==> src/rtl/spi_regfile_slave_pkg.sv <==
// rtl/spi_regfile_slave_pkg.sv - shared FSM encoding and constants for the SPI register-file slave
package spi_regfile_slave_pkg;

  typedef enum logic [1:0] {
    ST_IDLE = 2'd0,
    ST_CMD  = 2'd1,
    ST_DATA = 2'd2
  } state_t;

  localparam logic [7:0] STATUS_MAGIC_DEF = 8'hA0;

  // The read/write flag is the MSB of the command word.
  function automatic int cmd_wr_bit(input int data_w);
    return data_w - 1;
  endfunction

endpackage

==> src/rtl/spi_sync_edge.sv <==
// rtl/spi_sync_edge.sv - 2-FF synchroniser with rise/fall pulse outputs
module spi_sync_edge (
  input  logic clk,
  input  logic reset_n,
  input  logic din,
  output logic rise,
  output logic fall
);

  logic s1, s2, s3;

  // Resetting low means a select already held low at reset release never looks like a fall.
  always_ff @(posedge clk or negedge reset_n) begin
    if (!reset_n) begin
      s1 <= 1'b0;
      s2 <= 1'b0;
      s3 <= 1'b0;
    end else begin
      s1 <= din;
      s2 <= s1;
      s3 <= s2;
    end
  end

  assign rise = s2 & ~s3;
  assign fall = ~s2 & s3;

endmodule

==> src/rtl/spi_regfile_slave.sv <==
// rtl/spi_regfile_slave.sv - SPI mode-0 slave with NREG control registers and NREG status words
// Optional write-strobe output enabled by SPIREG_WSTROBE_EN.
module spi_regfile_slave
  import spi_regfile_slave_pkg::*;
#(
  parameter int                DATA_W       = 8,
  parameter int                NREG         = 4,
  parameter int                MUX_W        = 2,
  parameter logic [DATA_W-1:0] STATUS_MAGIC = DATA_W'(STATUS_MAGIC_DEF)
) (
  input  logic                   clk,
  input  logic                   reset_n,
  input  logic                   ss,
  input  logic                   sclk,
  input  logic                   mosi,
  output logic                   miso,
  output logic                   miso_oe,
  output logic [MUX_W-1:0]       mux,
  output logic [NREG*DATA_W-1:0] regs_out,
  input  logic [NREG*DATA_W-1:0] stat_in
`ifdef SPIREG_WSTROBE_EN
  ,
  output logic [NREG-1:0]        wstrobe
`endif
);

  localparam int AW     = DATA_W - 1;
  localparam int CW     = $clog2(DATA_W);
  localparam int WR_BIT = cmd_wr_bit(DATA_W);

  state_t              state;
  logic [CW-1:0]       bit_cnt;
  logic [DATA_W-2:0]   rx_sh;
  logic [DATA_W-1:0]   tx_sh;
  logic [AW-1:0]       addr;
  logic                is_wr;
  logic                err;
  logic                wr_pend;
  logic [AW-1:0]       wr_addr;
  logic [DATA_W-1:0]   wr_data;
  logic [DATA_W-1:0]   regs [NREG];

  logic ss_rise, ss_fall, sclk_rise, sclk_fall;
  logic mosi_s1, mosi_s;

  spi_sync_edge u_ss_sync (
    .clk(clk), .reset_n(reset_n), .din(ss), .rise(ss_rise), .fall(ss_fall)
  );

  spi_sync_edge u_sclk_sync (
    .clk(clk), .reset_n(reset_n), .din(sclk), .rise(sclk_rise), .fall(sclk_fall)
  );

  always_ff @(posedge clk or negedge reset_n) begin
    if (!reset_n) begin
      mosi_s1 <= 1'b0;
      mosi_s  <= 1'b0;
    end else begin
      mosi_s1 <= mosi;
      mosi_s  <= mosi_s1;
    end
  end

  logic [DATA_W-1:0] rx_word;
  logic              last_bit;
  logic [AW-1:0]     next_addr;
  logic [AW-1:0]     rd_addr;
  logic [DATA_W-1:0] rd_data;

  assign rx_word   = {rx_sh, mosi_s};
  assign last_bit  = (bit_cnt == CW'(DATA_W - 1));
  assign next_addr = (addr == AW'(2 * NREG - 1)) ? '0 : addr + AW'(1);
  // Command word: readback starts at the commanded address; data word: at the next one.
  assign rd_addr   = (state == ST_CMD) ? rx_word[AW-1:0] : next_addr;

  always_comb begin
    rd_data = '0;
    for (int i = 0; i < NREG; i++) begin
      if (rd_addr == AW'(i))        rd_data = regs[i];
      if (rd_addr == AW'(NREG + i)) rd_data = stat_in[i*DATA_W +: DATA_W];
    end
  end

  always_ff @(posedge clk or negedge reset_n) begin
    if (!reset_n) begin
      state   <= ST_IDLE;
      bit_cnt <= '0;
      rx_sh   <= '0;
      tx_sh   <= '0;
      addr    <= '0;
      is_wr   <= 1'b0;
      err     <= 1'b0;
      miso_oe <= 1'b0;
      wr_pend <= 1'b0;
      wr_addr <= '0;
      wr_data <= '0;
    end else begin
      wr_pend <= 1'b0;
      if (ss_rise) begin
        // Deselect beats any coincident sclk edge; a partial word is dropped and flagged.
        if (state != ST_IDLE && bit_cnt != '0) err <= 1'b1;
        state   <= ST_IDLE;
        bit_cnt <= '0;
        miso_oe <= 1'b0;
      end else if (ss_fall && state == ST_IDLE) begin
        state   <= ST_CMD;
        bit_cnt <= '0;
        miso_oe <= 1'b1;
        tx_sh   <= {STATUS_MAGIC[DATA_W-1:1], err};
        err     <= 1'b0;
      end else if (state != ST_IDLE) begin
        if (sclk_rise) begin
          rx_sh <= rx_word[DATA_W-2:0];
          if (last_bit) begin
            bit_cnt <= '0;
            tx_sh   <= rd_data;
            if (state == ST_CMD) begin
              is_wr <= rx_word[WR_BIT];
              addr  <= rx_word[AW-1:0];
              state <= ST_DATA;
            end else begin
              wr_pend <= is_wr && (addr < AW'(NREG));
              wr_addr <= addr;
              wr_data <= rx_word;
              addr    <= next_addr;
            end
          end else begin
            bit_cnt <= bit_cnt + CW'(1);
          end
        end else if (sclk_fall && bit_cnt != '0) begin
          // No shift on the fall after a word's last bit: the fresh word's MSB must stay up.
          tx_sh <= {tx_sh[DATA_W-2:0], 1'b0};
        end
      end
    end
  end

  always_ff @(posedge clk or negedge reset_n) begin
    if (!reset_n) begin
      for (int i = 0; i < NREG; i++) regs[i] <= '0;
`ifdef SPIREG_WSTROBE_EN
      wstrobe <= '0;
`endif
    end else begin
`ifdef SPIREG_WSTROBE_EN
      wstrobe <= '0;
`endif
      for (int i = 0; i < NREG; i++) begin
        if (wr_pend && wr_addr == AW'(i)) begin
          regs[i] <= wr_data;
`ifdef SPIREG_WSTROBE_EN
          wstrobe[i] <= 1'b1;
`endif
        end
      end
    end
  end

  genvar g;
  generate
    for (g = 0; g < NREG; g++) begin : g_regs_out
      assign regs_out[g*DATA_W +: DATA_W] = regs[g];
    end
  endgenerate

  assign mux  = regs[0][MUX_W-1:0];
  assign miso = miso_oe & tx_sh[DATA_W-1];

endmodule

==> config.mk <==
export PLATFORM = ihp-sg13g2
export DESIGN_NAME = spi_regfile_slave
export DESIGN_NICKNAME = d
export VERILOG_FILES = /design/src/rtl/spi_regfile_slave_pkg.sv /design/src/rtl/spi_sync_edge.sv /design/src/rtl/spi_regfile_slave.sv
export SDC_FILE = /design/constraint.sdc
export NUM_CORES = 1
export LEC_CHECK = 0
export ABC_CLOCK_PERIOD_IN_PS = 1800
export BUFFER_PORTS_ARGS = -buffer_cell sg13g2_buf_2
export CELL_PAD_IN_SITES_DETAIL_PLACEMENT = 0
export CELL_PAD_IN_SITES_GLOBAL_PLACEMENT = 1
export CORE_UTILIZATION = 25
export DETAILED_ROUTE_END_ITERATION = 12
export GPL_TIMING_DRIVEN = 1
export PLACE_DENSITY = 0.57
export SYNTH_ARGS = -nofsm -noshare
export SYNTH_HDL_FRONTEND = slang
export SYNTH_SLANG_ARGS = --single-unit
==> constraint.sdc <==
create_clock -name clk -period 1.8 [get_ports clk]
set_input_delay 0.45 -clock clk [delete_from_list [all_inputs] [get_ports clk]]
set_output_delay 0.45 -clock clk [all_outputs]
set_load 0.02 [all_outputs]
==> ihp-sg13g2_excerpts/config.mk <==
# Excerpt of ihp-sg13g2/config.mk
# A value set with ?= is a default, which the design's own settings replace.
export DONT_USE_CELLS += \
sg13g2_lgcp_1 \
sg13g2_sighold \
sg13g2_slgcp_1 \
sg13g2_dfrbp_2
export MIN_ROUTING_LAYER    ?= Metal2
export MAX_ROUTING_LAYER    ?= Metal5
==> ihp-sg13g2_excerpts/tech.lef <==
# Excerpt of ihp-sg13g2/lef/sg13g2_tech.lef
LAYER Metal2
  TYPE ROUTING ;
  DIRECTION VERTICAL ;
  PITCH 0.48 ;
  WIDTH 0.20 ;
END Metal2
LAYER Metal3
  TYPE ROUTING ;
  DIRECTION HORIZONTAL ;
  PITCH 0.42 ;
  WIDTH 0.20 ;
END Metal3
LAYER Metal4
  TYPE ROUTING ;
  DIRECTION VERTICAL ;
  PITCH 0.48 ;
  WIDTH 0.20 ;
END Metal4
LAYER Metal5
  TYPE ROUTING ;
  DIRECTION HORIZONTAL ;
  PITCH 0.42 ;
  WIDTH 0.20 ;
END Metal5
# Excerpt of ihp-sg13g2/lef/sg13g2_stdcell.lef
SITE CoreSite
  CLASS CORE ;
  SIZE 0.48 BY 3.78 ;
END CoreSite
==> ihp-sg13g2_excerpts/setRC.tcl <==
# Excerpt of ihp-sg13g2/setRC.tcl
# Resistance in kohm and capacitance in pF, per um of wire. Final timing uses extracted values instead.
set_layer_rc -layer Metal2 -resistance 2.53519E-03 -capacitance 1.69121E-04
set_layer_rc -layer Metal3 -resistance 1.54329E-03 -capacitance 1.82832E-04
set_layer_rc -layer Metal4 -resistance 6.31424E-04 -capacitance 1.66454E-04
set_layer_rc -layer Metal5 -resistance 6.84051E-04 -capacitance 8.57431E-05
set_wire_rc -signal -resistance 2.07259E-03 -capacitance 1.73072E-04
set_wire_rc -clock -resistance 2.48603E-03 -capacitance 1.44812E-04
==> ihp-sg13g2_excerpts/cells.lib <==
/* Parts of the Liberty data used for synthesis and timing (excerpt, values as in the source). It
   holds, for a selection of cell families, the type with the most instances after synthesis of the
   first run. It also covers part of the worst setup path after synthesis of the first run. Delay
   tables are given for some arcs of that path, cut to the rows and columns near its slews and
   loads. Of an arc's conditions, only those that set its delay on the path are kept. The other
   tables are samples, cut to their first index points. Other cells, attributes and tables are
   omitted. */
/* ihp-sg13g2/lib/sg13g2_stdcell_typ_1p20V_25C.lib */
library (sg13g2_stdcell_typ_1p20V_25C) {
  delay_model : table_lookup;
  capacitive_load_unit (1,pf);
  leakage_power_unit : "1pW";
  time_unit : "1ns";
  voltage_unit : "1V";
  nom_temperature : 25;
  nom_voltage : 1.2;
  operating_conditions (sg13g2_stdcell_typ_1p20V_25C) {
    process : 1;
    temperature : 25;
    voltage : 1.2;
  }
  lu_table_template (TIMING_DELAY_7x7ds1) {
    variable_1 : input_net_transition;
    variable_2 : total_output_net_capacitance;
  }
  power_lut_template (passive_POWER_7x1ds1) {
    variable_1 : input_transition_time;
  }
  cell (sg13g2_a221oi_1) {
    area : 14.5152;
    pin (Y) {
      direction : "output";
      function : "!((A1*A2)+(B1*B2)+C1)";
      timing () {
        related_pin : "A2";
        timing_sense : negative_unate;
        timing_type : combinational;
        when : "(A1 * B1 * !B2 * !C1)";
        cell_rise (TIMING_DELAY_7x7ds1) {
          index_1 ("0.0186, 0.0966");
          index_2 ("0.001, 0.0234, 0.039");
          values ( \
            "0.118621, 0.318279, 0.455509", \
            "0.148888, 0.349803, 0.48724" \
          );
        }
      }
    }
    pin (A1) {
      direction : "input";
      capacitance : 0.00296655;
    }
    pin (A2) {
      direction : "input";
      capacitance : 0.00300247;
    }
    pin (B1) {
      direction : "input";
      capacitance : 0.00292453;
    }
    pin (B2) {
      direction : "input";
      capacitance : 0.00302059;
    }
    pin (C1) {
      direction : "input";
      capacitance : 0.0028559;
    }
  }
  cell (sg13g2_and3_2) {
    area : 12.7008;
    pin (X) {
      direction : "output";
      function : "(A*B*C)";
      timing () {
        related_pin : "C";
        timing_sense : positive_unate;
        timing_type : combinational;
        cell_rise (TIMING_DELAY_7x7ds1) {
          index_1 ("0.0186, 0.0966, 0.174");
          index_2 ("0.001, 0.0468");
          values ( \
            "0.125011, 0.213921", \
            "0.155033, 0.24422", \
            "0.177916, 0.268346" \
          );
        }
      }
    }
    pin (A) {
      direction : "input";
      capacitance : 0.00255446;
    }
    pin (B) {
      direction : "input";
      capacitance : 0.00252396;
    }
    pin (C) {
      direction : "input";
      capacitance : 0.00252784;
    }
  }
  cell (sg13g2_buf_8) {
    area : 23.5872;
    pin (X) {
      direction : "output";
      function : "A";
      timing () {
        related_pin : "A";
        timing_sense : positive_unate;
        timing_type : combinational;
        cell_rise (TIMING_DELAY_7x7ds1) {
          index_1 ("0.0186, 0.0966");
          index_2 ("0.001, 0.1872");
          values ( \
            "0.0558704, 0.128711", \
            "0.0936785, 0.167695" \
          );
        }
      }
    }
    pin (A) {
      direction : "input";
      capacitance : 0.00856578;
    }
  }
  cell (sg13g2_dfrbpq_1) {
    area : 48.9888;
    cell_leakage_power : 510.516;
    pin (Q) {
      direction : "output";
      function : "IQ";
      timing () {
        related_pin : "CLK";
        timing_sense : non_unate;
        timing_type : rising_edge;
        cell_rise (TIMING_DELAY_7x7ds1) {
          index_1 ("0.0186, 0.0966, 0.174");
          index_2 ("0.001, 0.0234");
          values ( \
            "0.156312, 0.221556", \
            "0.193883, 0.259702", \
            "0.219552, 0.28525" \
          );
        }
      }
    }
    pin (CLK) {
      direction : "input";
      capacitance : 0.00276968;
      internal_power () {
        rise_power (passive_POWER_7x1ds1) {
          index_1 ("0.0186, 0.0966, 0.174");
          values ( \
            "0.0110468, 0.0106605, 0.0106869" \
          );
        }
      }
    }
    pin (D) {
      direction : "input";
      capacitance : 0.00141962;
    }
    pin (RESET_B) {
      direction : "input";
      capacitance : 0.00508666;
    }
    ff (IQ,IQN) {
      clear : "RESET_B'";
      clocked_on : "CLK";
      next_state : "D";
    }
  }
  cell (sg13g2_mux2_1) {
    area : 18.144;
    cell_leakage_power : 246.339;
    pin (X) {
      direction : "output";
      function : "(!S*A0)+(S*A1)";
    }
    pin (A0) {
      direction : "input";
      capacitance : 0.00278055;
    }
    pin (A1) {
      direction : "input";
      capacitance : 0.00288461;
    }
    pin (S) {
      direction : "input";
      capacitance : 0.00505031;
    }
  }
  cell (sg13g2_nand2_1) {
    area : 7.2576;
    cell_leakage_power : 81.2456;
    pin (Y) {
      direction : "output";
      function : "!(A*B)";
    }
    pin (A) {
      direction : "input";
      capacitance : 0.00288593;
    }
    pin (B) {
      direction : "input";
      capacitance : 0.00297812;
    }
  }
  cell (sg13g2_nor2_1) {
    area : 7.2576;
    cell_leakage_power : 82.9235;
    pin (Y) {
      direction : "output";
      function : "!(A+B)";
    }
    pin (A) {
      direction : "input";
      capacitance : 0.00304068;
    }
    pin (B) {
      direction : "input";
      capacitance : 0.00291906;
    }
  }
  cell (sg13g2_nor4_2) {
    area : 21.7728;
    pin (Y) {
      direction : "output";
      function : "!(A+B+C+D)";
      timing () {
        related_pin : "D";
        timing_sense : negative_unate;
        timing_type : combinational;
        cell_rise (TIMING_DELAY_7x7ds1) {
          index_1 ("0.0186, 0.0966, 0.174");
          index_2 ("0.001, 0.0468, 0.078");
          values ( \
            "0.0622659, 0.339914, 0.524625", \
            "0.0865372, 0.365531, 0.550956", \
            "0.10441, 0.392836, 0.578081" \
          );
        }
      }
    }
    pin (A) {
      direction : "input";
      capacitance : 0.00575888;
    }
    pin (B) {
      direction : "input";
      capacitance : 0.00571716;
    }
    pin (C) {
      direction : "input";
      capacitance : 0.00567206;
    }
    pin (D) {
      direction : "input";
      capacitance : 0.00553397;
    }
  }
  cell (sg13g2_o21ai_1) {
    area : 9.072;
    cell_leakage_power : 126.64;
    pin (Y) {
      direction : "output";
      function : "!((A1+A2)*B1)";
    }
    pin (A1) {
      direction : "input";
      capacitance : 0.00337155;
    }
    pin (A2) {
      direction : "input";
      capacitance : 0.0033406;
    }
    pin (B1) {
      direction : "input";
      capacitance : 0.00320963;
    }
  }
  cell (sg13g2_or2_1) {
    area : 9.072;
    pin (X) {
      direction : "output";
      function : "(A+B)";
      timing () {
        related_pin : "A";
        timing_sense : positive_unate;
        timing_type : combinational;
        cell_rise (TIMING_DELAY_7x7ds1) {
          index_1 ("0.174, 0.3294, 0.6408");
          index_2 ("0.001, 0.0234");
          values ( \
            "0.117497, 0.184864", \
            "0.152188, 0.221451", \
            "0.198737, 0.275622" \
          );
        }
      }
    }
    pin (A) {
      direction : "input";
      capacitance : 0.00246875;
    }
    pin (B) {
      direction : "input";
      capacitance : 0.00229712;
    }
  }
}
; Word-level counts from Yosys, hierarchy flattened
; Index checks and enable logic that the tools add are counted.
[word_totals]
output_inout_bits = 36
register_bits = 86
word_cells = 118
[op_classes]
n_eq_ne = 15
n_mux = 37
add_sub_neg = 2
n_lt_le_gt_ge = 1
bitwise_logic = 12
n_reduce_logical = 28
[op_table]
columns = operator, count
row1 = 2-to-1 mux 8 bit, 13
row2 = "equality test 7 x 3 -> 1 bit, second input constant", 5
row3 = "equality test 7 x 2 -> 1 bit, second input constant", 4
row4 = nonzero test 3 bit, 6
row5 = 2-to-1 mux 3 bit, 5
row6 = "equality test 7 x 1 -> 1 bit, second input constant", 2
row7 = logical NOT 7 bit, 2
row8 = 2-to-1 mux 7 bit, 2
row9 = 2-to-1 mux 2 bit, 6
row10 = AND reduction 4 bit, 3
row11 = AND reduction 6 bit, 2
row12 = 2-to-1 mux 1 bit, 11
row13 = logical AND 1 bit, 8
row14 = "adder 7 x 1 -> 7 bit, second input constant", 1
row15 = "< comparator 7 x 3 -> 1 bit, second input constant", 1
row16 = NOT 1 bit, 7
row17 = nonzero test 2 bit, 3
row18 = bitwise AND 1 bit, 5
row19 = AND reduction 5 bit, 1
row20 = AND reduction 2 bit, 2
row21 = "adder 3 x 1 -> 3 bit, second input constant", 1
row22 = "equality test 3 bit, second input constant", 1
row23 = "!= test 3 x 1 -> 1 bit, second input constant", 1
row24 = "equality test 2 x 1 -> 1 bit, second input constant", 1
row25 = other kinds (2), 2

; Logic depth before layout (Yosys ltp)
; Gate-level depths: netlist of the first run.
[logic_depth]
ltp_word = 16
ltp_mapped = 11
mapped_depth_nobuf = 7

; Cells and area by module
; Synthesis of the first run repeated with hierarchy kept, for this count alone.
[hier_totals]
cells_unflattened = 407
area_unflattened_um2 = 8033.3
[modules_own_cells]
columns = module, area_each_um2, cells_each, n_inst
row1 = spi_regfile_slave, 7703.1, 397, 1
row2 = spi_sync_edge, 165.1, 5, 2

; Worst setup path after synthesis of the first run
; OpenSTA, ideal clock, no wires.
[synth_timing]
kind = flip-flop to flip-flop
startpoint = register addr[0]
endpoint = register tx_sh[7]
stages_incl_launch_ff = 11
required_ns = 1.662
t_arrival_ns = 1.327
path_buffers = 3
slack_ns = 0.336
synth_period_minus_slack_ns = 1.464
path_cell_list = dfrbpq_1 -> buf_16 -> and3_2 -> buf_8 -> a21oi_2 -> nor4_2 -> or2_1 -> buf_8 -> and4_1 -> nor4_1 -> a221oi_1
[synth_via]
elab_chain_len = 16
elab_cells_between_ends = 24
cone_classes = add/sub: 1 / eq/ne: 8 / mux: 14 / reduce/logical: 1
[synth_rtl]
columns = element, line
row1 = start: declaration, spi_regfile_slave.sv:35  ; logic [AW-1:0] addr;
row2 = start signal: assignment, spi_regfile_slave.sv:119  ; addr <= rx_word[AW-1:0];
row3 = start signal: assignment, spi_regfile_slave.sv:125  ; addr <= next_addr;
row4 = adder 7 x 1 -> 7 bit / equality test 7 x 3 -> 1 bit (equally long branches), spi_regfile_slave.sv:72  ; assign next_addr = (addr == AW'(2 * NREG - 1)) ? '0 : addr + AW'(1);
row5 = 2-to-1 mux 7 bit *, spi_regfile_slave.sv:72
row6 = 2-to-1 mux 7 bit *, spi_regfile_slave.sv:74  ; assign rd_addr = (state == ST_CMD) ? rx_word[AW-1:0] : next_addr;
row7 = logical NOT 7 bit, spi_regfile_slave.sv:79  ; if (rd_addr == AW'(i)) rd_data = regs[i];
row8 = 2-to-1 mux 8 bit, spi_regfile_slave.sv:79
row9 = 2-to-1 mux 8 bit, spi_regfile_slave.sv:80  ; if (rd_addr == AW'(NREG + i)) rd_data = stat_in[i*DATA_W +: DATA_W];
row10 = 2-to-1 mux 8 bit, spi_regfile_slave.sv:79
row11 = 2-to-1 mux 8 bit, spi_regfile_slave.sv:80
row12 = 2-to-1 mux 8 bit, spi_regfile_slave.sv:79
row13 = 2-to-1 mux 8 bit, spi_regfile_slave.sv:80
row14 = 2-to-1 mux 8 bit, spi_regfile_slave.sv:79
row15 = 2-to-1 mux 8 bit *, spi_regfile_slave.sv:80
row16 = 2-to-1 mux 8 bit *, spi_regfile_slave.sv:114  ; if (last_bit) begin
row17 = 2-to-1 mux 8 bit *, spi_regfile_slave.sv:112  ; if (sclk_rise) begin
row18 = 2-to-1 mux 8 bit *, spi_regfile_slave.sv:111  ; end else if (state != ST_IDLE) begin
row19 = 2-to-1 mux 8 bit *, spi_regfile_slave.sv:105  ; end else if (ss_fall && state == ST_IDLE) begin
row20 = end signal: assignment, spi_regfile_slave.sv:109  ; tx_sh <= {STATUS_MAGIC[DATA_W-1:1], err};
row21 = end signal: assignment, spi_regfile_slave.sv:116  ; tx_sh <= rd_data;
row22 = end signal: assignment, spi_regfile_slave.sv:132  ; tx_sh <= {tx_sh[DATA_W-2:0], 1'b0};
row23 = end: declaration, spi_regfile_slave.sv:34  ; logic [DATA_W-1:0] tx_sh;
; Mark *: on every way between the ends. The rest lies on a longest branch, timed or not. The select of a mux whose other input is x is not followed.
; A chain may end at the register's enable or synchronous reset.

; Worst setup path in the final report of the first run
[layout_timing]
startpoint = register state[1]
endpoint = register tx_sh[7]
[layout_via]
elab_chain_len = 15
elab_cells_between_ends = 29
cone_classes = eq/ne: 9 / mux: 13 / reduce/logical: 7
[layout_rtl]
columns = element, line
row1 = start: declaration, spi_regfile_slave.sv:31  ; state_t state;
row2 = start signal: assignment, spi_regfile_slave.sv:86  ; state <= ST_IDLE;
row3 = start signal: assignment, spi_regfile_slave.sv:102  ; state <= ST_IDLE;
row4 = start signal: assignment, spi_regfile_slave.sv:106  ; state <= ST_CMD;
row5 = equality test 2 x 1 -> 1 bit, spi_regfile_slave.sv:74
row6 = 2-to-1 mux 7 bit, spi_regfile_slave.sv:74
row7 = logical NOT 7 bit, spi_regfile_slave.sv:79
row8 = 2-to-1 mux 8 bit, spi_regfile_slave.sv:79
row9 = 2-to-1 mux 8 bit, spi_regfile_slave.sv:80
row10 = 2-to-1 mux 8 bit, spi_regfile_slave.sv:79
row11 = 2-to-1 mux 8 bit, spi_regfile_slave.sv:80
row12 = 2-to-1 mux 8 bit, spi_regfile_slave.sv:79
row13 = 2-to-1 mux 8 bit, spi_regfile_slave.sv:80
row14 = 2-to-1 mux 8 bit, spi_regfile_slave.sv:79
row15 = 2-to-1 mux 8 bit, spi_regfile_slave.sv:80
row16 = 2-to-1 mux 8 bit, spi_regfile_slave.sv:114
row17 = 2-to-1 mux 8 bit, spi_regfile_slave.sv:112
row18 = 2-to-1 mux 8 bit, spi_regfile_slave.sv:111
row19 = 2-to-1 mux 8 bit, spi_regfile_slave.sv:105
; Parallel ways exist; a longest one is shown, timed or not. The select of a mux whose other input is x is not followed.

; The excerpt's cells in the synthesized netlist of the first run
[synth_cells_by_type]
columns = cell, count, area_um2
row1 = dfrbpq_1, 86, 4213.0
row2 = mux2_1, 64, 1161.2
row3 = o21ai_1, 33, 299.4
row4 = nand2_1, 31, 225.0
row5 = nor2_1, 22, 159.7
row6 = a221oi_1, 9, 130.6
row7 = buf_8, 6, 141.5
row8 = or2_1, 3, 27.2
row9 = and3_2, 2, 25.4
row10 = nor4_2, 1, 21.8
row11 = other types (25), 179, 1897.6
row12 = total, 436, 8302.4

; Worst setup path after synthesis of the first run, arc by arc
; OpenSTA, ideal clock, no wires.
[synth_path_start]
kind = flip-flop to flip-flop
launch_clk_at_ns = 0.0000
[synth_path_arcs]
columns = cell, pins, edge_in_out, in_slew_ns, load_pF, cell_delay_ns
row1 = dfrbpq_1, CLK->Q, rise->rise, 0.0000, 0.0173, 0.1948
row2 = buf_16, A->X, rise->rise, 0.0798, 0.0250, 0.0903
row3 = and3_2, C->X, rise->rise, 0.0231, 0.0087, 0.1417
row4 = buf_8, A->X, rise->rise, 0.0447, 0.0186, 0.0754
row5 = a21oi_2, B1->Y, rise->fall, 0.0240, 0.0054, 0.0267
row6 = nor4_2, D->Y, fall->rise, 0.0482, 0.0272, 0.2307
row7 = or2_1, A->X, rise->rise, 0.2854, 0.0087, 0.1660
row8 = buf_8, A->X, rise->rise, 0.0530, 0.0301, 0.0840
row9 = and4_1, D->X, rise->rise, 0.0299, 0.0029, 0.1508
row10 = nor4_1, D->Y, rise->fall, 0.0397, 0.0030, 0.0374
row11 = a221oi_1, A2->Y, fall->rise, 0.0348, 0.0014, 0.1286
[synth_path_end]
t_arrival_ns = 1.3265
required_ns = 1.6621
slack_ns = 0.3356

==> impl_metrics.json, run 1 <==
{
  "dominantRegCellSynth": "dfrbpq_1",
  "grt_use_total": 0.0541,
  "critPathMaxFanout": 6,
  "synth_comb_area_leader": "multiplexers",
  "die_h_um": 217,
  "drt-pass1-iter-count": 4,
  "cts_root_buf": "buf_8",
  "startpoint_type": "register",
  "syn_area_per_cell_um2": 19.0,
  "holdBufCountCts": 0,
  "period_share": 0.919,
  "fanout_violations": 1,
  "p_comb_frac": 0.122,
  "drc": 0,
  "reg2reg_depth": 9,
  "grt-ovfl-total": 0,
  "avgViaCountPerCell": 6.41,
  "seqPwrFrac": 0.521,
  "numCtsBuffers": 17,
  "hold_start": "mosi_s1",
  "synth_compound_area_frac": 0.0961,
  "multi_input_area_um2": 3550,
  "worstSetupStartpoint": "state[1]",
  "cp_slowest_cell": "dfrbpq_1",
  "rows": 47,
  "maxCapViolCount": 0,
  "crit_family": "simple AND/OR/NAND/NOR gates",
  "endpoint": "tx_sh[7]",
  "cts_tree": "built",
  "ys_ff_latch": 86,
  "drt.antenna.violating_nets": 0,
  "ys_warn_count": 1,
  "max_freq_ghz": 0.604,
  "violations": "fanout limit",
  "port_buffers": 72,
  "die_w_um": 217,
  "crit_required_ns": 1.96,
  "r2r-start": "state[1]",
  "synth_top_cell_by_area": "dfrbpq_1",
  "synth_xor_area_frac": 0.00699,
  "crit_type": "register to register",
  "dp_hpwl_um": 14800,
  "ios": 73,
  "rsz0062_at_grt": "no",
  "crit_cells": 9,
  "routed_wl_um": 18500,
  "timing.critical_path.buf_inv": 2,
  "synth_simple_gate_area_share": 0.157,
  "worst_path_largest_cell_delay_ns": 0.24,
  "synth.area.mux_share": 0.167,
  "cts_resized": 0,
  "max-slew-margin-rel": 0.878,
  "start_util": 0.257,
  "setup-violations-final": 0,
  "postLayoutCoreUtil": 0.300,
  "yosysMostFrequentCell": "dfrbpq_1",
  "place_congestion": 0.543,
  "setup_ws_ns": 0.145,
  "grt_pass1_wl_um": 28300,
  "clock_latency_ns": 0.30,
  "cts_max_level": 4,
  "slew_viol_final": 0,
  "yosysTopAreaCellShare": 0.507,
  "grt_pass1_vias": 3867,
  "p_sw_mw": 1.07,
  "clock_sink_count": 86,
  "cts_max_path_buffers": 2,
  "netlist_instances": 436,
  "seq_area_um2": 4210,
  "clockPowerShare": 0.357,
  "syn_nets": 473,
  "outcome": "finished, violations left",
  "cp.arrival_ns": 1.81,
  "pre_cts_ws_ns": 0.175,
  "finalNonFillerCells": 548,
  "period_minus_slack_ns": 1.66,
  "synth_area_leaders": "dfrbpq_1 51%, mux2_1 14%, o21ai_1 3.6%",
  "num_vias": 3510,
  "p_per_area_nw_per_um2": 565,
  "syn_to_final_growth_pct": 17.0,
  "clk_pin_slew_ns": 0.03,
  "coreArea_um2": 32300,
  "finalHoldViolCount": 0,
  "finish.instance_area_um2": 9710,
  "synthesis.area_um2": 8300,
  "end_kind": "register",
  "yosys-top-cells-count": "86 x dfrbpq_1, 64 x mux2_1, 33 x o21ai_1",
  "leakagePower_nw": 1460,
  "intPower_mw": 4.41,
  "dpl_cell_area_um2": 8910,
  "reg2reg_to": "tx_sh[7]",
  "wire_per_inst_um": 33.7,
  "ir_drop_mv": 4.22,
  "hp-class": "register to register",
  "num_antenna_cells": 0,
  "num-fill-cells": 2159,
  "drtIter0Drc": 157,
  "sw_frac_of_total": 0.195,
  "fin_nets": 577,
  "max_slew.worst_pin.slew_ns": 0.306,
  "finalSetupTns_ns": 0,
  "finalPower_mw": 5.48,
  "place_inst": 521,
  "die-area_um2": 47200,
  "tap_cells": 0,
  "holdWs_ns": 0.192,
  "drive_above_1_share": 0.186,
  "fin_worst_skew_ns": 0.00720,
  "antenna_found_initial": 0,
  "yosysSeqAreaShare": 0.507,
  "rrSetupSlack_ns": 0.14,
  "cp_cell_sequence": "nor2b_1 -> buf_1 -> buf_1 -> nor2_1 -> a21oi_1 -> nor2_1 -> nor2b_1 -> nor4_1 -> a221oi_1",
  "grt_max_degree": 17,
  "post-cts-setup-buffers": 0,
  "yosysUniqueCellTypes": 35
}
## cell usage in the layout (no fill, tap or decap), drive strengths merged
cell type,synthesis,final
and2,8,8
nor2,23,23
a221oi,9,9
or2,3,3
mux2,64,64
a22oi,8,8
nor3,12,12
or3,2,2
nand3,14,14
o21ai,33,33
and3,8,8
nor2b,11,11
nand2b,13,13
nand2,31,31
xnor2,2,2
and4,2,2
xor2,2,2
nand4,11,11
dfrbpq,86,86
a21o,7,7
nor4,3,3
a21oi,20,20
nand3b,2,2
mux4,6,6
inv,21,31
buf,35,137
## power groups by stage
stage / Clock [mW] / Sequential, mW / Combinational [mW]
4_1_cts: 1.99 / 2.86 / 0.669
3_5_place_dp: 0 / 2.88 / 0.665
3_3_place_gp: 0 / 2.88 / 0.668
6_report: 1.96 / 2.86 / 0.667
5_1_grt: 2.07 / 2.88 / 0.737
2_1_floorplan: 0 / 2.83 / 0.531
## worst min-delay path by stage
stage                    to  slack [ns]  depth (start not counted)
2_1_floorplan        mosi_s        0.18                          0
3_3_place_gp   u_ss_sync.s2        0.19                          0
3_5_place_dp         mosi_s        0.18                          0
4_1_cts              mosi_s        0.19                          0
5_1_grt        u_ss_sync.s2        0.20                          0
6_report             mosi_s        0.19                          0
## area by class of cell
class | count | area share
sequential | 86 | 0.434
multi-input combinational | 294 | 0.365
timing repair buffer | 120 | 0.106
clock buffer | 17 | 0.0772
inverter | 21 | 0.0118
clock inverter | 10 | 0.00561
## flip-flops by register name, indices dropped and copies added (netlist names), 2 cells and up
signal and cells:
regs_out 30, tx_sh 8, wr_data 8, addr 7, rx_sh 7, wr_addr 7, bit_cnt 3, mux 2
state 2
## layer usage
layer,routed length [um],track usage,vias to the layer above
Metal1,-,-,1844
Metal4,234,0,0
Metal5,0,0,-
Metal2,9600,0.129,1631
Metal3,8650,0.0913,35
## logic make-up (layout without fill, tap and decap cells)
kind of cell | Yosys count | in the layout
flip-flops | 86 | 86
AND/OR/NAND/NOR | 143 | 143
AO/OA/AOI/OAI | 77 | 77
XOR/XNOR | 4 | 4
multiplexers | 70 | 70
buffers and inverters | 56 | 168
Note: power is estimated with default switching activity, not from simulation.
==> inputs of run 2 (changes only) <==
--- a/config.mk
+++ b/config.mk
@@ -13,6 +13,7 @@
 export DETAILED_ROUTE_END_ITERATION = 12
 export GPL_TIMING_DRIVEN = 1
 export PLACE_DENSITY = 0.57
+export REMOVE_ABC_BUFFERS = 1
 export SYNTH_ARGS = -nofsm -noshare
 export SYNTH_HDL_FRONTEND = slang
 export SYNTH_SLANG_ARGS = --single-unit
==> constraint.sdc (replaced) <==
create_clock -name clk -period 1.8 [get_ports clk]
set_input_delay 0.45 -clock clk [delete_from_list [all_inputs] [get_ports clk]]
set_output_delay 0.45 -clock clk [all_outputs]
set_load 0.1 [all_outputs]
==> impl_metrics.json, run 2 (same netlist as run 1, synthesis figures left out) <==
{
  "port_buffers": 72,
  "holdPathEnd": "u_sclk_sync.s2",
  "period_share": 0.889,
  "max-slew-margin-rel": 0.831,
  "p_sw_mw": 1.13,
  "clock_sink_count": 86,
  "start_util": 0.257,
  "cp_slowest_cell": "dfrbpq_1",
  "wl_metal3_um": 8910,
  "reg2reg_to": "tx_sh[7]",
  "grt_max_degree": 17,
  "max_freq_ghz": 0.625,
  "crit_family": "simple AND/OR/NAND/NOR gates",
  "startpoint_type": "register",
  "max_slew.worst_pin.slew_ns": 0.423,
  "layout_common_cells": "86 x dfrbpq_1, 77 x buf_2, 64 x mux2_1",
  "crit_required_ns": 1.97,
  "dp_hpwl_um": 15200,
  "final_common_cell": "dfrbpq_1",
  "num_antenna_cells": 0,
  "hold_depth": 0,
  "wire_per_inst_um": 34.8,
  "die-area_um2": 47200,
  "die_h_um": 217,
  "cp.arrival_ns": 1.77,
  "maxCapViolCount": 0,
  "dpl_cell_area_um2": 8940,
  "cts_max_path_buffers": 2,
  "wl_metal2_um": 10100,
  "rows": 47,
  "outcome": "finished, violations left",
  "place_congestion": 0.513,
  "antenna_found_initial": 0,
  "fin_nets": 581,
  "drc": 0,
  "p_per_area_nw_per_um2": 571,
  "syn_to_final_growth_pct": 17.4,
  "timing.critical_path.buf_inv": 1,
  "coreArea_um2": 32300,
  "metal4_length_um": 270,
  "reg2reg_depth": 8,
  "crit_type": "register to register",
  "fin_worst_skew_ns": 0.00852,
  "worst_path_largest_cell_delay_ns": 0.25,
  "finalHoldViolCount": 0,
  "drive_above_1_share": 0.188,
  "routed_wl_um": 19200,
  "violations": "fanout limit",
  "cts_root_buf": "buf_8",
  "die_w_um": 217,
  "ir_drop_mv": 10.3,
  "avgViaCountPerCell": 6.50,
  "num_vias": 3586,
  "drt-pass1-iter-count": 4,
  "tap_cells": 0,
  "setup-violations-final": 0,
  "cts_resized": 0,
  "drtIter0Drc": 238,
  "end_kind": "register",
  "hold_start": "u_sclk_sync.s1",
  "seqPwrFrac": 0.514,
  "clock_latency_ns": 0.30,
  "cp_cell_sequence": "nor2b_1 -> buf_1 -> nor2_1 -> a21oi_1 -> nor2_1 -> nor2b_1 -> nor4_1 -> a221oi_1",
  "holdWs_ns": 0.192,
  "slew_viol_final": 0,
  "sw_frac_of_total": 0.204,
  "hp-class": "register to register",
  "r2r-start": "state[0]",
  "drt.antenna.violating_nets": 0,
  "rrSetupSlack_ns": 0.20,
  "fanout_violations": 1,
  "p_comb_frac": 0.128,
  "grt_pass1_vias": 3875,
  "numCtsBuffers": 17,
  "post-cts-setup-buffers": 0,
  "period_minus_slack_ns": 1.60,
  "grt_pass1_wl_um": 29400,
  "grt_use_total": 0.0559,
  "largest_reg_flops": 30,
  "cts_max_level": 4,
  "critPathMaxFanout": 7,
  "leakagePower_nw": 1460,
  "holdBufCountCts": 0,
  "cts_tree": "built",
  "finish.instance_area_um2": 9750,
  "intPower_mw": 4.43,
  "clockPowerShare": 0.358,
  "ios": 73,
  "grt-ovfl-total": 0,
  "clk_pin_slew_ns": 0.03,
  "rsz0062_at_grt": "no"
}
==> run 2: cell count changes in the layout (fill, tap and decap cells not counted), sizes merged <==
cell  change
buf       +4
==> run 2: how the worst max path moves through the flow <==
stage               startpoint  endpoint  slack (ns)  cells after the start
finish                state[0]  tx_sh[7]        0.20                      8
floorplan             state[0]  tx_sh[3]       -0.04                      7
global route          state[0]  tx_sh[7]        0.01                      8
detailed placement    state[0]  tx_sh[6]        0.20                      8
CTS                   state[0]  tx_sh[6]        0.19                      8
global placement      state[0]  tx_sh[7]        0.20                      8
==> run 2: layout make-up <==
type | instances | area (um2)
clock buffers | 17 | 749
clock inverters | 10 | 54.4
fillers | 2168 | 22600
inverters | 21 | 114
multi-input cells | 294 | 3550
flip-flops and latches | 86 | 4210
repair buffers | 124 | 1070
==> run 2: per-layer routing <==
layer | vias up | global-route usage | part of all wire
Metal4 | 0 | 0.000558 | 0.014
Metal1 | 1842 | - | -
Metal2 | 1716 | 0.137 | 0.52
Metal5 | - | 0 | 0
Metal3 | 28 | 0.0909 | 0.46
==> run 2: power by group through the flow <==
| stage | sequential (mW) | combinational (mW) | clock (mW) |
|---|---|---|---|
| floorplan | 2.86 | 0.451 | 0 |
| global route | 2.88 | 0.783 | 2.10 |
| detailed placement | 2.89 | 0.710 | 0 |
| CTS | 2.87 | 0.715 | 2.02 |
| global placement | 2.89 | 0.705 | 0 |
| finish | 2.86 | 0.712 | 1.99 |
==> run 2: per-stage QoR <==
step / utilization / total power [mW] / worst slack (ns) / TNS [ns] / std cells
3_5_place_dp: 0.277 / 3.60 / 0.198 / 0 / 525
6_report: 0.302 / 5.56 / 0.200 / 0 / 552
2_1_floorplan: - / 3.31 / -0.0356 / -0.364 / 401
3_3_place_gp: 0.277 / 3.59 / 0.200 / 0 / 525
4_1_cts: 0.302 / 5.60 / 0.195 / 0 / 552
5_1_grt: 0.302 / 5.76 / 0.0145 / 0 / 552
==> run 2: worst reg2reg max path, stage by stage (launching register included) <==
cell      delay, ns
dfrbpq_1       0.25
nor2b_1        0.17
buf_1          0.21
nor2_1         0.09
a21oi_1        0.23
nor2_1         0.16
nor2b_1        0.11
nor4_1         0.14
a221oi_1       0.11
==> inputs of run 3 (changes only) <==
--- a/config.mk
+++ b/config.mk
@@ -5,13 +5,12 @@
 export SDC_FILE = /design/constraint.sdc
 export NUM_CORES = 1
 export LEC_CHECK = 0
-export ABC_CLOCK_PERIOD_IN_PS = 1800
+export ABC_CLOCK_PERIOD_IN_PS = 1520
 export BUFFER_PORTS_ARGS = -buffer_cell sg13g2_buf_2
 export CELL_PAD_IN_SITES_DETAIL_PLACEMENT = 0
 export CELL_PAD_IN_SITES_GLOBAL_PLACEMENT = 1
 export CORE_UTILIZATION = 25
 export DETAILED_ROUTE_END_ITERATION = 12
-export GPL_TIMING_DRIVEN = 1
 export PLACE_DENSITY = 0.57
 export REMOVE_ABC_BUFFERS = 1
 export SYNTH_ARGS = -nofsm -noshare
==> constraint.sdc (replaced) <==
create_clock -name clk -period 1.52 [get_ports clk]
set_input_delay 0.38 -clock clk [delete_from_list [all_inputs] [get_ports clk]]
set_output_delay 0.38 -clock clk [all_outputs]
set_load 0.1 [all_outputs]
==> impl_metrics.json, run 3 (same netlist as run 1, synthesis figures left out) <==
{
  "holdPathEnd": "mosi_s1",
  "grt_pass1_vias": 4004,
  "antenna_found_initial": 0,
  "cts_root_buf": "buf_8",
  "ios": 73,
  "rsz0062_at_grt": "no",
  "final_common_cell": "dfrbpq_1",
  "cp_slowest_cell": "dfrbpq_1",
  "holdBufCountCts": 0,
  "clock_latency_ns": 0.31,
  "layout_common_cells": "84 x dfrbpq_1, 79 x buf_2, 64 x buf_1",
  "crit_required_ns": 1.70,
  "startpoint_type": "register",
  "grt_max_degree": 17,
  "drt-pass1-iter-count": 4,
  "max_slew.worst_pin.slew_ns": 0.306,
  "maxCapViolCount": 0,
  "finalSetupTns_ns": 0,
  "drc": 0,
  "clk_pin_slew_ns": 0.03,
  "violations": "fanout limit",
  "numCtsBuffers": 17,
  "p_per_area_nw_per_um2": 660,
  "period_share": 0.937,
  "grt-ovfl-total": 0,
  "reg2reg_depth": 8,
  "period_minus_slack_ns": 1.42,
  "tap_cells": 0,
  "clock_sink_count": 86,
  "largest_reg_flops": 30,
  "die-area_um2": 47200,
  "postLayoutCoreUtil": 0.312,
  "pre_cts_ws_ns": -0.0267,
  "cp_cell_sequence": "and3_2 -> and3_1 -> nor4_2 -> buf_1 -> a221oi_1 -> nand2b_1 -> nand4_1 -> a21o_1",
  "max-slew-margin-rel": 0.878,
  "cts_max_level": 4,
  "start_util": 0.257,
  "setup_ws_ns": 0.0953,
  "critPathMaxFanout": 5,
  "crit_type": "register to register",
  "fanout_violations": 1,
  "syn_to_final_growth_pct": 21.4,
  "outcome": "finished, violations left",
  "r2r-start": "addr[4]",
  "setup-violations-final": 0,
  "finalNonFillerCells": 581,
  "crit_family": "simple AND/OR/NAND/NOR gates",
  "fin_nets": 610,
  "avgViaCountPerCell": 6.41,
  "end_kind": "register",
  "routed_wl_um": 19400,
  "cp.arrival_ns": 1.60,
  "drt.antenna.violating_nets": 0,
  "place_congestion": 0.506,
  "timing.critical_path.buf_inv": 1,
  "hold_start": "mosi",
  "num_antenna_cells": 0,
  "cts_tree": "built",
  "drtIter0Drc": 214,
  "max_freq_ghz": 0.702,
  "grt_pass1_wl_um": 29600,
  "fin_worst_skew_ns": 0.0177,
  "num_vias": 3726,
  "hold_depth": 1,
  "port_buffers": 72,
  "drive_above_1_share": 0.210,
  "cts_max_path_buffers": 2,
  "rrSetupSlack_ns": 0.1,
  "wire_per_inst_um": 33.4,
  "die_w_um": 217,
  "rows": 47,
  "holdWs_ns": 0.169,
  "hp-class": "primary input to register",
  "leakagePower_nw": 1450,
  "reg2reg_to": "tx_sh[3]",
  "worst_path_largest_cell_delay_ns": 0.23,
  "finalHoldViolCount": 0,
  "coreArea_um2": 32300,
  "slew_viol_final": 0,
  "die_h_um": 217,
  "grt_use_total": 0.0561,
  "ir_drop_mv": 8.12,
  "dp_hpwl_um": 15700,
  "place_inst": 550
}
==> run 3: cell type report <==
cell class / count / area (um2)
fillers: 2143 / 22200
flip-flops and latches: 86 / 4220
multi-input cells: 294 / 3580
repair buffers: 153 / 1360
clock buffers: 17 / 749
inverters: 21 / 114
clock inverters: 10 / 54.4
==> run 3: worst max-delay path by stage <==
stage	from	to	slack, ns	depth (start not counted)
4_1_cts	addr[0]	tx_sh[3]	0.03	9
5_1_grt	u_sclk_sync.s2	addr[4]	0.003	7
3_3_place_gp	addr[0]	tx_sh[7]	-0.005	10
6_report	addr[4]	tx_sh[3]	0.1	8
2_1_floorplan	state[0]	tx_sh[3]	-0.32	7
3_5_place_dp	addr[0]	tx_sh[7]	-0.03	9
==> run 3: worst reg2reg max path: stages, from the launching register on <==
cell	delay, ns
dfrbpq_1	0.23
and3_2	0.18
and3_1	0.14
nor4_2	0.05
buf_1	0.08
a221oi_1	0.20
nand2b_1	0.15
nand4_1	0.14
a21o_1	0.14
==> run 3: layer usage <==
metal	vias up	track usage	wire (um)
Metal1	1901	-	-
Metal2	1773	0.139	10400
Metal3	52	0.0905	8720
Metal4	0	0	292
Metal5	-	0	0
==> run 3: report_power, final <==
part	internal, mW	switching [mW]
registers	3.27	0.115
logic	0.448	0.494
clock network	1.59	0.733
total	5.31	1.34
==> run 3: repair_timing <==
item | CTS | global route
cloned | 0 | 0
resized for setup | 1 | 12
endpoints found under the setup margin | 1 | 9
pin swaps | 0 | 9
setup buffers | 0 | 4
==> run 3: stage by stage <==
step	total power, mW	cell area (um2)
after floorplan	3.92	7870
after global placement	4.32	9190
after detailed placement	4.32	9190
after CTS	6.67	10000
after global routing	6.90	10100
final	6.65	10100
